### config.mk
export PLATFORM = ihp-sg13g2
export DESIGN_NAME = display_ctrl
export DESIGN_NICKNAME = d
export VERILOG_FILES = /design/src/rtl/display_ctrl.sv
export SDC_FILE = /design/constraint.sdc
export NUM_CORES = 1
export LEC_CHECK = 0
export BUFFER_PORTS_ARGS = -buffer_cell sg13g2_buf_2
export CAP_MARGIN = 15
export CELL_PAD_IN_SITES_DETAIL_PLACEMENT = 1
export CELL_PAD_IN_SITES_GLOBAL_PLACEMENT = 2
export CORE_ASPECT_RATIO = 0.75
export CORE_MARGIN = 20
export CORE_UTILIZATION = 35
export DETAILED_ROUTE_END_ITERATION = 8
export GPL_ROUTABILITY_DRIVEN = 0
export PLACE_DENSITY = 0.78
export SETUP_SLACK_MARGIN = 0.15
export SYNTH_ARGS = -nofsm -noshare
export SYNTH_HDL_FRONTEND = slang
export SYNTH_SLANG_ARGS = --single-unit
### constraint.sdc
create_clock -name clk -period 1.22 [get_ports clk]
set_input_delay 0.122 -clock clk [delete_from_list [all_inputs] [get_ports clk]]
set_output_delay 0.122 -clock clk [all_outputs]
set_load 0.005 [all_outputs]
### src/rtl/display_ctrl.sv
// Front-end controller for the 7-digit effect display: debounced mode/frequency
// buttons and a STX..ETX framed UART loader that commits all 7 characters at once.
module display_ctrl #(
  parameter int unsigned DEBOUNCE_CYCLES = 1000000,
  parameter int unsigned NUM_EFFECTS     = 4,
  parameter int unsigned TIMEOUT_CYCLES  = 50000000
) (
  input  logic       clk,
  input  logic       rst,
  input  logic       btn_mode,
  input  logic       btn_freq,
  input  logic [7:0] rx_data,
  input  logic       rx_valid,
  output logic [6:0] char0,
  output logic [6:0] char1,
  output logic [6:0] char2,
  output logic [6:0] char3,
  output logic [6:0] char4,
  output logic [6:0] char5,
  output logic [6:0] char6,
  output logic [2:0] enable,
  output logic [1:0] frequency,
  output logic       load_done,
  output logic       load_err
);

  localparam int unsigned NUM_CHARS = 7;
  localparam int unsigned DB_W      = (DEBOUNCE_CYCLES > 1) ? $clog2(DEBOUNCE_CYCLES) : 1;
  localparam int unsigned TO_W      = (TIMEOUT_CYCLES > 1) ? $clog2(TIMEOUT_CYCLES) : 1;
  localparam logic [7:0]  STX       = 8'h02;
  localparam logic [7:0]  ETX       = 8'h03;
  localparam logic [6:0]  SPACE     = 7'h20;
  localparam logic [2:0]  LAST_IDX  = 3'(NUM_CHARS);
  localparam logic [2:0]  LAST_FX   = 3'(NUM_EFFECTS - 1);

  typedef enum logic {S_IDLE, S_LOAD} state_t;

  // ---------------------------------------------------------------------------
  // Button synchronise + debounce; bit 0 = mode, bit 1 = freq
  // ---------------------------------------------------------------------------
  logic [1:0]      w_btn_raw;
  logic [1:0]      w_press;
  logic [1:0]      r_sync1;
  logic [1:0]      r_sync2;
  logic [1:0]      r_deb;
  logic [1:0]      r_deb_q;
  logic [DB_W-1:0] r_db_cnt [2];

  assign w_btn_raw = {btn_freq, btn_mode};
  assign w_press   = r_deb & ~r_deb_q;

  always_ff @(posedge clk) begin
    if (rst) begin
      r_sync1 <= '0;
      r_sync2 <= '0;
      r_deb   <= '0;
      r_deb_q <= '0;
      for (int i = 0; i < 2; i++) r_db_cnt[i] <= '0;
    end else begin
      r_sync1 <= w_btn_raw;
      r_sync2 <= r_sync1;
      r_deb_q <= r_deb;
      for (int i = 0; i < 2; i++) begin
        if (r_sync2[i] != r_deb[i]) begin
          if (r_db_cnt[i] == DB_W'(DEBOUNCE_CYCLES - 1)) begin
            r_deb[i]    <= r_sync2[i];
            r_db_cnt[i] <= '0;
          end else begin
            r_db_cnt[i] <= r_db_cnt[i] + DB_W'(1);
          end
        end else begin
          r_db_cnt[i] <= '0;
        end
      end
    end
  end

  // Effect select and blink rate step once per debounced rising edge
  logic [2:0] r_enable;
  logic [1:0] r_frequency;

  always_ff @(posedge clk) begin
    if (rst) begin
      r_enable    <= 3'd0;
      r_frequency <= 2'b01;
    end else begin
      if (w_press[0]) r_enable <= (r_enable == LAST_FX) ? 3'd0 : r_enable + 3'd1;
      if (w_press[1]) r_frequency <= r_frequency + 2'd1;
    end
  end

  // ---------------------------------------------------------------------------
  // Frame loader: bytes collect in a shadow buffer, ETX copies it out in one cycle
  // ---------------------------------------------------------------------------
  state_t          r_state;
  logic [2:0]      r_idx;
  logic [6:0]      r_shadow [NUM_CHARS];
  logic [6:0]      r_char   [NUM_CHARS];
  logic [TO_W-1:0] r_to_cnt;
  logic            r_load_done;
  logic            r_load_err;
  logic            w_printable;

  assign w_printable = (rx_data >= 8'h20) && (rx_data <= 8'h7E);

  always_ff @(posedge clk) begin
    if (rst) begin
      r_state     <= S_IDLE;
      r_idx       <= 3'd0;
      r_to_cnt    <= '0;
      r_load_done <= 1'b0;
      r_load_err  <= 1'b0;
      for (int k = 0; k < NUM_CHARS; k++) begin
        r_shadow[k] <= SPACE;
        r_char[k]   <= SPACE;
      end
    end else begin
      r_load_done <= 1'b0;
      r_load_err  <= 1'b0;
      case (r_state)
        S_IDLE: begin
          r_to_cnt <= '0;
          if (rx_valid && (rx_data == STX)) begin
            r_state <= S_LOAD;
            r_idx   <= 3'd0;
            for (int k = 0; k < NUM_CHARS; k++) r_shadow[k] <= SPACE;
          end
        end
        S_LOAD: begin
          if (rx_valid) begin
            r_to_cnt <= '0;
            if (rx_data == ETX) begin
              for (int k = 0; k < NUM_CHARS; k++) r_char[k] <= r_shadow[k];
              r_load_done <= 1'b1;
              r_state     <= S_IDLE;
            end else if (rx_data == STX) begin
              r_idx <= 3'd0;
              for (int k = 0; k < NUM_CHARS; k++) r_shadow[k] <= SPACE;
            end else if (w_printable && (r_idx != LAST_IDX)) begin
              r_shadow[r_idx] <= rx_data[6:0];
              r_idx           <= r_idx + 3'd1;
            end else begin
              // overlong frame, control character or bit7 set
              r_load_err <= 1'b1;
              r_state    <= S_IDLE;
            end
          end else if (r_to_cnt == TO_W'(TIMEOUT_CYCLES - 1)) begin
            r_load_err <= 1'b1;
            r_to_cnt   <= '0;
            r_state    <= S_IDLE;
          end else begin
            r_to_cnt <= r_to_cnt + TO_W'(1);
          end
        end
        default: r_state <= S_IDLE;
      endcase
    end
  end

  assign char0     = r_char[0];
  assign char1     = r_char[1];
  assign char2     = r_char[2];
  assign char3     = r_char[3];
  assign char4     = r_char[4];
  assign char5     = r_char[5];
  assign char6     = r_char[6];
  assign enable    = r_enable;
  assign frequency = r_frequency;
  assign load_done = r_load_done;
  assign load_err  = r_load_err;

endmodule

==> run summary, run 1 <==
Max Clk Rate - 843 MHz
Total global-route track usage - 6.41%
Final critical-path required period - 1.19 ns
Drc violations - 0
Final Max Slew Viols - 0
Placed instance count - 1159
Int Pwr - 12.0 mW
FP Rows - 47
Clk slew on worst S/H paths - 0.03 ns
Synth Warn # - 1
Critical path endpoint category - register
Hold_ws - 0.0211 ns
CTS tree - done
Remaining Overflow, GRT - 0
H-tree depth - 5
Layout cell share with drive strength beyond 1 - 23.0%
VDD IR-drop max - 0.0159 V
Finished Layout Cells - 1254
# diodes - 0
Synth cell types - 33
TritonCTS Sinks - 183
Final wirelength - 29900 microns
Rel. slew slack - 90.7%
Port Buffers - 68
Ys flop type - dfrbpq_1
Hold/Removal Path Class - in -> reg
Vias - 6304
Violated checks - fanout limit
Drt wl/cell - 23.8 microns
Pwr/cell area - 692 mW/mm^2
Seq cells post-synth - 183
First-pass GRT wire length - 46900 microns
Outcome - finished with violations
# nets final - 1260
Combinational share of power - 1.7%
Die area - 0.0625 sq mm
Mapped Cells - 824
Num CTS Buffers - 49
WS Path Type - reg -> reg
Crit start category - register
Root buffer cell - buf_8
First DRT Iteration DRCs - 213
Depth of the most critical reg-to-reg path - 7
Max-cap violations - 0
Vias per cell - 5.03
Least-Margin Pin Slew - 0.232 ns
Core ar. - 0.0429 sq mm
Clock Skew - 0.00895 ns
Vias in the first global route - 7101
Seq pwr share - 57.0%
Routed Antenna Nets - 0
CP max-delay cell - dfrbpq_2
Leakage power - 1410 nW
Critical Path AT - 1.44 ns
HPWL after detailed placement - 22300 microns
Final period util - 97.3%
Initial antenna violation count - 0
Max Buffers Root-to-Sink - 3
Initial core utilization - 35.9%
Crit path required time - 1.47 ns
Critical path's most frequent cell - nand4_1
Slowest stage delay, CP - 0.19 ns
Net Sw Frac - 14.9%
Setup violators final - 0
N_taps - 0
Cell Area, Synth - 0.0154 sq mm
P&R area growth vs syn - 33.0%
Worst path cell trace - nand4_1 > buf_2 > nor4_2 > buf_4 > nand4_1 > xor2_1 > nor2_1
Sw power - 2.11 mW
RSZ-0062 raised after global routing - true
Worst-Skew Late Latency - 0.38 ns
Post-synthesis sequential area ratio - 58.3%
Hold Path Depth - 3
Max-fanout violation count - 1
Power share of the clock group - 41.3%
Mean post-synth cell area - 18.7 sq um
Largest net degree at the start of global routing - 17
Chip height - 222 microns
Die X - 282 microns
Worst Path Max Fanout - 8
Drt first pass iters - 4
IO Count - 69
Final Hold Fails - 0
sequential cells by signal, indices dropped and copies added, names as in the netlist, 3 cells and up:
name      count
enable        3
r_db_cnt     40
r_idx         3
r_to_cnt     26
r_shadow     49
r_char       49
power groups by stage:
stage | Sequential [mW] | Combinational, mW | Clock, mW
finish | 8.06 | 0.241 | 5.85
CTS | 8.06 | 0.232 | 5.96
global route | 8.06 | 0.277 | 6.23
floorplan | 8.13 | 0.162 | 0
global placement | 8.13 | 0.218 | 0
detailed placement | 8.13 | 0.219 | 0
placed cells by master (no fill, tap or decap), drive strengths merged:
| cell type | synthesis | final |
|---|---|---|
| a21o | 2 | 2 |
| a21oi | 13 | 13 |
| a221oi | 4 | 4 |
| a22oi | 1 | 1 |
| and2 | 31 | 31 |
| and3 | 8 | 8 |
| and4 | 10 | 10 |
| buf | 60 | 296 |
| dfrbpq | 183 | 183 |
| dlygate4sd3 | 0 | 3 |
| inv | 33 | 42 |
| mux2 | 29 | 29 |
| nand2 | 122 | 122 |
| nand2b | 12 | 12 |
| nand3 | 38 | 38 |
| nand4 | 20 | 20 |
| nor2 | 80 | 80 |
| nor2b | 13 | 13 |
| nor3 | 14 | 14 |
| nor4 | 13 | 13 |
| o21ai | 64 | 64 |
| or2 | 3 | 3 |
| or3 | 3 | 3 |
| tiehi | 1 | 183 |
| xnor2 | 30 | 30 |
| xor2 | 37 | 37 |
synthesized netlist by cell type (3+ instances only):
library cell / n / area (sq um)
a21oi_1: 12 / 109
a221oi_1: 4 / 58.1
and2_1: 31 / 281
and3_1: 7 / 88.9
and4_1: 10 / 145
buf_1: 15 / 109
buf_2: 20 / 181
buf_4: 16 / 232
buf_8: 9 / 212
dfrbpq_1: 183 / 8960
inv_1: 33 / 180
mux2_1: 29 / 526
nand2_1: 122 / 885
nand2b_1: 11 / 99.8
nand3_1: 38 / 345
nand4_1: 20 / 218
nor2_1: 74 / 537
nor2_2: 6 / 65.3
nor2b_1: 13 / 118
nor3_1: 14 / 127
nor4_1: 8 / 87.1
nor4_2: 5 / 109
o21ai_1: 64 / 581
or2_1: 3 / 27.2
or3_1: 3 / 38.1
xnor2_1: 30 / 435
xor2_1: 37 / 537
worst max-delay path, delay by kind of cell (launching register included):
kind / cells / cell delay [ns]
flops: 1 / 0.19
simple gates: 4 / 0.47
xor+xnor: 1 / 0.13
buf+inv: 2 / 0.28
kinds of logic (layout without fill, tap and decap cells):
kind of cell              Yosys count  count (layout)  synth area share (%)
DFF                               183             183                  58.3
AOI/OAI and AO/OA                  84              84                  5.19
xor gates and xnor gates           67              67                  6.32
and+or+nand+nor                   367             367                  20.8
other                               1             183                0.0472
buffers and inverters              93             341                  5.94
muxes                              29              29                  3.42
layer usage:
layer,vias to the layer above,wire length [microns],GRT usage (%)
Metal1,3549,-,-
Metal2,2728,16000,15.1
Metal5,-,0,0
Metal3,27,13800,11.0
Metal4,0,105,0
cell type report:
cell class              count  area (sq um)
fillers                  2853         22400
flip-flops and latches    183          9000
multi-input cells         547          5800
repair buffers            250          2600
clock buffers              49          1500
tie cells                 183          1330
inverters                  33           180
clock inverters             9          49.0
worst paths after layout:
check | slack (ns) | start | endpoint
worst min register to register | 0.26 | r_sync1[1]$_SDFF_PP0_ | r_sync2[1]$_SDFF_PP0_
worst max-delay path | 0.03 | r_to_cnt[0]$_SDFF_PP0_ | r_to_cnt[18]$_SDFF_PP0_
worst min-delay path | 0.02 | rx_data[1] | r_shadow[4][1]$_SDFFCE_PN0P_
worst max register to register | 0.03 | r_to_cnt[0]$_SDFF_PP0_ | r_to_cnt[18]$_SDFF_PP0_
metrics by stage:
| stage | instance area, sq um | utilization, % | setup WS [ns] | TNS [ns] | power [mW] |
|---|---|---|---|---|---|
| floorplan | 17000 | - | 0.0476 | 0 | 8.29 |
| global placement | 18000 | 42.0 | -0.0572 | -0.459 | 8.35 |
| detailed placement | 18000 | 42.0 | -0.0766 | -1.41 | 8.35 |
| CTS | 20100 | 46.8 | 0.0267 | 0 | 14.3 |
| global route | 20500 | 47.7 | -0.0714 | -1.23 | 14.6 |
| finish | 20500 | 47.7 | 0.0334 | 0 | 14.2 |
repair_timing:
action / in CTS / in global routing
endpoints found under the hold margin: 3 / 0
setup endpoints to repair: 100 / 107
pin swaps: 43 / 46
resized for setup: 60 / 57
setup buffers: 21 / 13
hold buffers: 3 / 0
(Power assumes the default switching activity.)
==> run 2, diff against run 1 <==
--- a/config.mk
+++ b/config.mk
@@ -7,14 +7,12 @@
 export LEC_CHECK = 0
 export BUFFER_PORTS_ARGS = -buffer_cell sg13g2_buf_2
 export CAP_MARGIN = 15
-export CELL_PAD_IN_SITES_DETAIL_PLACEMENT = 1
-export CELL_PAD_IN_SITES_GLOBAL_PLACEMENT = 2
 export CORE_ASPECT_RATIO = 0.75
 export CORE_MARGIN = 20
 export CORE_UTILIZATION = 35
 export DETAILED_ROUTE_END_ITERATION = 8
 export GPL_ROUTABILITY_DRIVEN = 0
-export PLACE_DENSITY = 0.78
+export PLACE_DENSITY = 0.6
 export SETUP_SLACK_MARGIN = 0.15
 export SYNTH_ARGS = -nofsm -noshare
 export SYNTH_HDL_FRONTEND = slang
==> run 2 against run 1 <==
  * The run ends with fanout limit, setup timing unresolved
  * Hold slack better by 0.036 ns
  * Cell count is 0.96% higher
  * Global-route usage is 0.54 points lower
  * Sequential share of layout area is 1.1 points lower
  * Die area stayed put
  * Combinational power is 3% higher
  * Register-to-register slack worse by 0.04 ns
  * Non-clock buffer count is 12 higher
  * Setup slack worse by 0.036 ns
  * Critical endpoint is now r_to_cnt[20]$_SDFF_PP0_
==> run summary, run 2 (synthesis gave the netlist of run 1 again) <==
Post-DP Area - 0.0179 sq mm (-0.51%)
Vias - 6325 (+0.33%)
Slowest stage delay, CP - 0.19 ns (about the same)
Setup violators final - 1 (+1)
Worst path cell trace - nand4_1 > buf_2 > nor4_2 > buf_2 > buf_1 > nand3_1 > xor2_1 > nor2_2
Final Core Density - 49.0% (+1.3 points)
Initial core utilization - 35.9% (unchanged)
Pwr/cell area - 673 mW/mm^2 (-2.8%)
Int Pwr - 12.1 mW (about the same)
Violated checks - fanout limit, setup timing
Initial antenna violation count - 0 (unchanged)
Least-Margin Pin Slew - 0.236 ns (+0.00398 ns)
Final wirelength - 28100 microns (-6.0%)
Drt first pass iters - 4 (unchanged)
RSZ-0062 raised after global routing - true
Placed instance count - 1154 (-0.43%)
CP max-delay cell - dfrbpq_1
Chip height - 222 microns (unchanged)
Worst-Skew Late Latency - 0.39 ns (about the same)
Max-fanout violation count - 1 (unchanged)
Seq pwr share - 57.1% (about the same)
First DRT Iteration DRCs - 237 (+11%)
Net Sw Frac - 14.7% (-0.24 points)
Vias in the first global route - 6864 (-3.3%)
Finished Layout Cells - 1266 (+0.96%)
Critical Path AT - 1.47 ns (+0.03 ns)
Leakage power - 1510 nW (+6.9%)
IO Count - 69 (unchanged)
Outcome - finished with violations
Combinational share of power - 1.8% (about the same)
Final worst setup slack - -0.00288 ns (-0.0363 ns)
Critical path's most frequent cell - buf_2
FP Rows - 47 (unchanged)
HPWL after detailed placement - 20600 microns (-7.9%)
Layout cell share with drive strength beyond 1 - 24.8% (+1.8 points)
N_taps - 0 (unchanged)
Final Max Slew Viols - 0 (unchanged)
Max Clk Rate - 818 MHz (-3.0%)
Setup tns final - -0.00288 ns (-0.00288 ns)
# diodes - 0 (unchanged)
Drc violations - 0 (unchanged)
Clk slew on worst S/H paths - 0.03 ns (about the same)
Most common cell after layout, fill and taps aside - tiehi
Worst Path Max Fanout - 5 (-3)
P&R area growth vs syn - 36.6%
Power share of the clock group - 41.2% (about the same)
Total power - 14.1 mW (-0.19%)
Crit start category - register
Hold/Removal Path Class - in -> reg
Core ar. - 0.0429 sq mm (unchanged)
Remaining Overflow, GRT - 0 (unchanged)
VDD IR-drop max - 0.0157 V (-1.4%)
Max-cap violations - 0 (unchanged)
H-tree depth - 5 (unchanged)
Die area - 0.0625 sq mm (unchanged)
Root buffer cell - buf_8
Num CTS Buffers - 49 (unchanged)
# nets final - 1272 (+0.95%)
CTS tree - done
Drt wl/cell - 22.2 microns (-6.9%)
Rel. slew slack - 90.6% (-0.16 points)
Final critical-path required period - 1.22 ns (+0.0363 ns)
WS Path Type - reg -> reg
Final instance area - 0.0210 sq mm (+2.7%)
Final Hold Fails - 0 (unchanged)
Final period util - 100% (+3.0 points)
Die X - 282 microns (unchanged)
Max Buffers Root-to-Sink - 3 (unchanged)
Crit path required time - 1.46 ns (about the same)
Total global-route track usage - 5.87% (-0.54 points)
Sw power - 2.07 mW (-1.8%)
Largest net degree at the start of global routing - 17 (unchanged)
Commonest non-fill, non-tap cells in the layout - tiehi (183), dfrbpq_1 (162), buf_1 (108)
Vias per cell - 5.00 (-0.62%)
Top Registers - r_char x49, r_shadow x49, r_db_cnt x40
TritonCTS Sinks - 183 (unchanged)
Routed Antenna Nets - 0 (unchanged)
Clock Skew - 0.0271 ns (+0.0182 ns)
First-pass GRT wire length - 42900 microns (-8.5%)
Port Buffers - 68 (unchanged)
Critical path endpoint category - register
## run 2: cell type report
class                           instances  area [sq um]
Clock buffer                           49          1500
Clock inverter                          9          49.0
Fill cell                            2428         21900
Inverter                               33           180
Multi-Input combinational cell        547          5810
Sequential cell                       183          9000
Tie cell                              183          1330
Timing Repair Buffer                  262          3130
## run 2: through the flow
step / hold WS, ns / setup slack (ns)
floorplan: 0.212 / 0.0476
global placement: 0.248 / -0.0353
detailed placement: 0.250 / -0.0882
CTS: 0.0308 / -0.00136
global route: 0.0229 / -0.0849
finish: 0.0574 / -0.00288
## run 2: routing by layer
metal   GRT usage, %  routed length (microns)
Metal3          10.9                    13900
Metal4             0                      227
Metal2          12.8                    13900
Metal5             0                        0
## run 2: worst paths after layout
check,start,cells after the start,endpoint,slack (ns)
setup / recovery,r_to_cnt[2]$_SDFF_PP0_,8,r_to_cnt[20]$_SDFF_PP0_,-0.003
hold / removal,rx_data[6],4,r_shadow[4][6]$_SDFFCE_PN0P_,0.06
setup reg to reg,r_to_cnt[2]$_SDFF_PP0_,8,r_to_cnt[20]$_SDFF_PP0_,-0.003
hold reg to reg,r_sync1[1]$_SDFF_PP0_,1,r_sync2[1]$_SDFF_PP0_,0.26
## run 2: worst max-delay path: cells and delay by family (launching register included)
family                    cells  cell delay [ns]
and+or+nand+nor               4             0.45
DFF                           1             0.19
xor gates and xnor gates      1             0.12
buffers and inverters         3             0.34
## run 2: power groups by stage
stage          registers [mW]  logic [mW]  clock network (mW)
3_3_place_gp             8.13       0.207                   0
6_report                 8.07       0.248                5.82
2_1_floorplan            8.13       0.162                   0
3_5_place_dp             8.13       0.208                   0
5_1_grt                  8.06       0.281                6.22
4_1_cts                  8.06       0.228                5.91
## run 2: what timing repair did
action	CTS	global route
hold buffers	6	2
setup endpoints to repair	99	101
pin swaps	44	49
gates resized for setup	50	128
setup buffers	19	27
endpoints found under the hold margin	6	2
==> run 3, diff against run 2 <==
--- a/config.mk
+++ b/config.mk
@@ -7,12 +7,14 @@
 export LEC_CHECK = 0
 export BUFFER_PORTS_ARGS = -buffer_cell sg13g2_buf_2
 export CAP_MARGIN = 15
+export CELL_PAD_IN_SITES_DETAIL_PLACEMENT = 0
+export CELL_PAD_IN_SITES_GLOBAL_PLACEMENT = 1
 export CORE_ASPECT_RATIO = 0.75
 export CORE_MARGIN = 20
 export CORE_UTILIZATION = 35
 export DETAILED_ROUTE_END_ITERATION = 8
 export GPL_ROUTABILITY_DRIVEN = 0
-export PLACE_DENSITY = 0.6
+export PLACE_DENSITY = 0.66
 export SETUP_SLACK_MARGIN = 0.15
 export SYNTH_ARGS = -nofsm -noshare
 export SYNTH_HDL_FRONTEND = slang
==> constraint.sdc (replaced) <==
create_clock -name clk -period 1.2 [get_ports clk]
set_input_delay 0.12 -clock clk [delete_from_list [all_inputs] [get_ports clk]]
set_output_delay 0.12 -clock clk [all_outputs]
set_load 0.005 [all_outputs]
==> run 3 against run 2 <==
  * The flow finishes with violations (fanout limit)
  * Wire length down 3.1%
  * Sequential power up 2%
  * Cell count up 0.63%
==> run summary, run 3 (synthesis gave the netlist of run 1 again) <==
WS Path Type - reg -> reg
Seq pwr share - 57.1% (about the same)
Pwr/cell area - 687 mW/mm^2 (+2.1%)
FP Rows - 47 (unchanged)
First-pass GRT wire length - 42100 microns (-1.7%)
Sw power - 2.10 mW (+1.4%)
Root buffer cell - buf_8
Final instance area - 0.0209 sq mm (-0.45%)
Max Buffers Root-to-Sink - 3 (unchanged)
Int Pwr - 12.3 mW (+1.7%)
Core ar. - 0.0429 sq mm (unchanged)
CP delay by family, top - simple AND/OR/NAND/NOR gates
Final Core Density - 48.8% (-0.22 points)
Drt first pass iters - 4 (unchanged)
First DRT Iteration DRCs - 185 (-22%)
Drt wl/cell - 21.3 microns (-3.8%)
H-tree depth - 5 (unchanged)
Setup WS pre-CTS - -0.0890 ns (-0.000732 ns)
Max Clk Rate - 845 MHz (+3.4%)
Critical Path AT - 1.43 ns (-0.04 ns)
VDD IR-drop max - 0.0258 V (+65%)
CTS tree - done
Die X - 282 microns (unchanged)
Top Registers - r_char x49, r_shadow x49, r_db_cnt x40
Net Sw Frac - 14.6% (-0.039 points)
Most common cell after layout, fill and taps aside - tiehi
Critical path endpoint category - register
Final Hold Fails - 0 (unchanged)
RR Endpoint - r_to_cnt[25]$_SDFF_PP0_
Layout cell share with drive strength beyond 1 - 23.7% (-1.1 points)
Final critical-path required period - 1.18 ns (-0.0401 ns)
Drc violations - 0 (unchanged)
Max-cap violations - 0 (unchanged)
Initial antenna violation count - 0 (unchanged)
Power share of the clock group - 41.2% (about the same)
Initial core utilization - 35.9% (unchanged)
Setup violators final - 0 (-1)
Clk slew on worst S/H paths - 0.03 ns (about the same)
Worst path cell trace - nand4_1 > buf_4 > nor4_2 > buf_4 > nand4_1 > xor2_1 > nor2_1
IO Count - 69 (unchanged)
HPWL after detailed placement - 20000 microns (-2.7%)
Largest net degree at the start of global routing - 17 (unchanged)
Crit start category - register
Leakage power - 1500 nW (-0.80%)
# diodes - 0 (unchanged)
Total global-route track usage - 5.79% (-0.087 points)
# nets final - 1279 (+0.55%)
Vias per cell - 4.99 (-0.16%)
Clock Skew - 0.00691 ns (-0.0202 ns)
Combinational share of power - 1.7% (about the same)
Final wirelength - 27200 microns (-3.1%)
Worst-Skew Late Latency - 0.37 ns (-0.02 ns)
Routed Antenna Nets - 0 (unchanged)
WP buf/inv - 2 (-1)
Commonest non-fill, non-tap cells in the layout - tiehi (183), dfrbpq_1 (164), buf_1 (121)
Vias in the first global route - 6751 (-1.6%)
Hold path startpoint - rx_data[3]
Depth of the most critical reg-to-reg path - 7 (-1)
Final period util - 98.6% (-1.7 points)
Hold worst-path end - r_shadow[3][3]$_SDFFCE_PN0P_
CP max-delay cell - nor4_2
Violated checks - fanout limit
Rel. slew slack - 90.5% (-0.10 points)
Final worst setup slack - 0.0172 ns (+0.0201 ns)
Hold/Removal Path Class - in -> reg
Num CTS Buffers - 49 (unchanged)
Port Buffers - 68 (unchanged)
Remaining Overflow, GRT - 0 (unchanged)
Slowest stage delay, CP - 0.19 ns (about the same)
Least-Margin Pin Slew - 0.239 ns (+0.00255 ns)
Setup crit start - r_to_cnt[3]$_SDFF_PP0_
Hold Path Depth - 3 (-1)
Outcome - finished with violations
Crit path required time - 1.45 ns (about the same)
R2R Setup Slk - 0.02 ns (+0.02 ns)
TritonCTS Sinks - 183 (unchanged)
N_taps - 0 (unchanged)
Chip height - 222 microns (unchanged)
RSZ-0062 raised after global routing - true
Final Max Slew Viols - 0 (unchanged)
Worst Path Max Fanout - 7 (+2)
Vias - 6355 (+0.47%)
Max-fanout violation count - 1 (unchanged)
Post-DP Area - 0.0183 sq mm (+2.0%)
P&R area growth vs syn - 35.9%
Die area - 0.0625 sq mm (unchanged)
Worst r2r src - r_to_cnt[3]$_SDFF_PP0_
## run 3: through the flow
step / cells / hold slack (ns) / power [mW] / TNS, ns
6_report: 1274 / 0.0524 / 14.4 / 0
5_1_grt: 1274 / 0.0287 / 14.7 / -1.57
4_1_cts: 1250 / 0.0181 / 14.5 / 0
3_5_place_dp: 1163 / 0.259 / 8.49 / -3.07
3_3_place_gp: 1163 / 0.250 / 8.49 / -2.77
2_1_floorplan: 1006 / 0.210 / 8.44 / 0
## run 3: cell type report
cell class / count / area [sq um]
clock inverter: 9 / 49.0
multi-input combinational: 547 / 5800
timing repair buffer: 269 / 3050
fill: 2501 / 22000
tie: 183 / 1330
sequential: 183 / 9000
inverter: 33 / 180
clock buffer: 50 / 1510
## run 3: worst max-delay path by stage
stage	depth (start not counted)	end	slack (ns)
after floorplan	7	r_to_cnt[17]$_SDFF_PP0_	0.03
after global placement	10	r_char[6][6]$_SDFFCE_PP0P_	-0.1
after detailed placement	10	r_char[6][6]$_SDFFCE_PP0P_	-0.09
after CTS	7	r_db_cnt[0][17]$_SDFF_PP0_	0.03
after global routing	7	r_db_cnt[0][18]$_SDFF_PP0_	-0.08
final	7	r_to_cnt[25]$_SDFF_PP0_	0.02
## run 3: timing repair
| item | 4_1_cts | 5_1_grt |
|---|---|---|
| endpoints found under the setup margin | 70 | 101 |
| gates resized for setup | 48 | 70 |
| hold endpoints to repair | 4 | 0 |
| setup buffers | 24 | 24 |
| hold buffers | 4 | 0 |
| pin swaps | 49 | 42 |
## run 3: metal layers
metal / routed length, microns / up-vias / track usage, %
Metal2: 14200 / 2705 / 13.6
Metal3: 12700 / 59 / 9.95
Metal1: - / 3589 / -
Metal5: 12 / - / 0
Metal4: 336 / 2 / 0
## run 3: tightest hold or removal path: cells and delay by family
family	cells	cell delay, ns
mux	1	0.11
buf+inv	2	0.16
## run 3: power by group through the flow
stage / Clock (mW) / Combinational, mW / Sequential, mW
floorplan: 0 / 0.167 / 8.27
global placement: 0 / 0.220 / 8.27
detailed placement: 0 / 0.219 / 8.27
CTS: 6.02 / 0.236 / 8.20
global route: 6.27 / 0.283 / 8.19
finish: 5.92 / 0.248 / 8.20
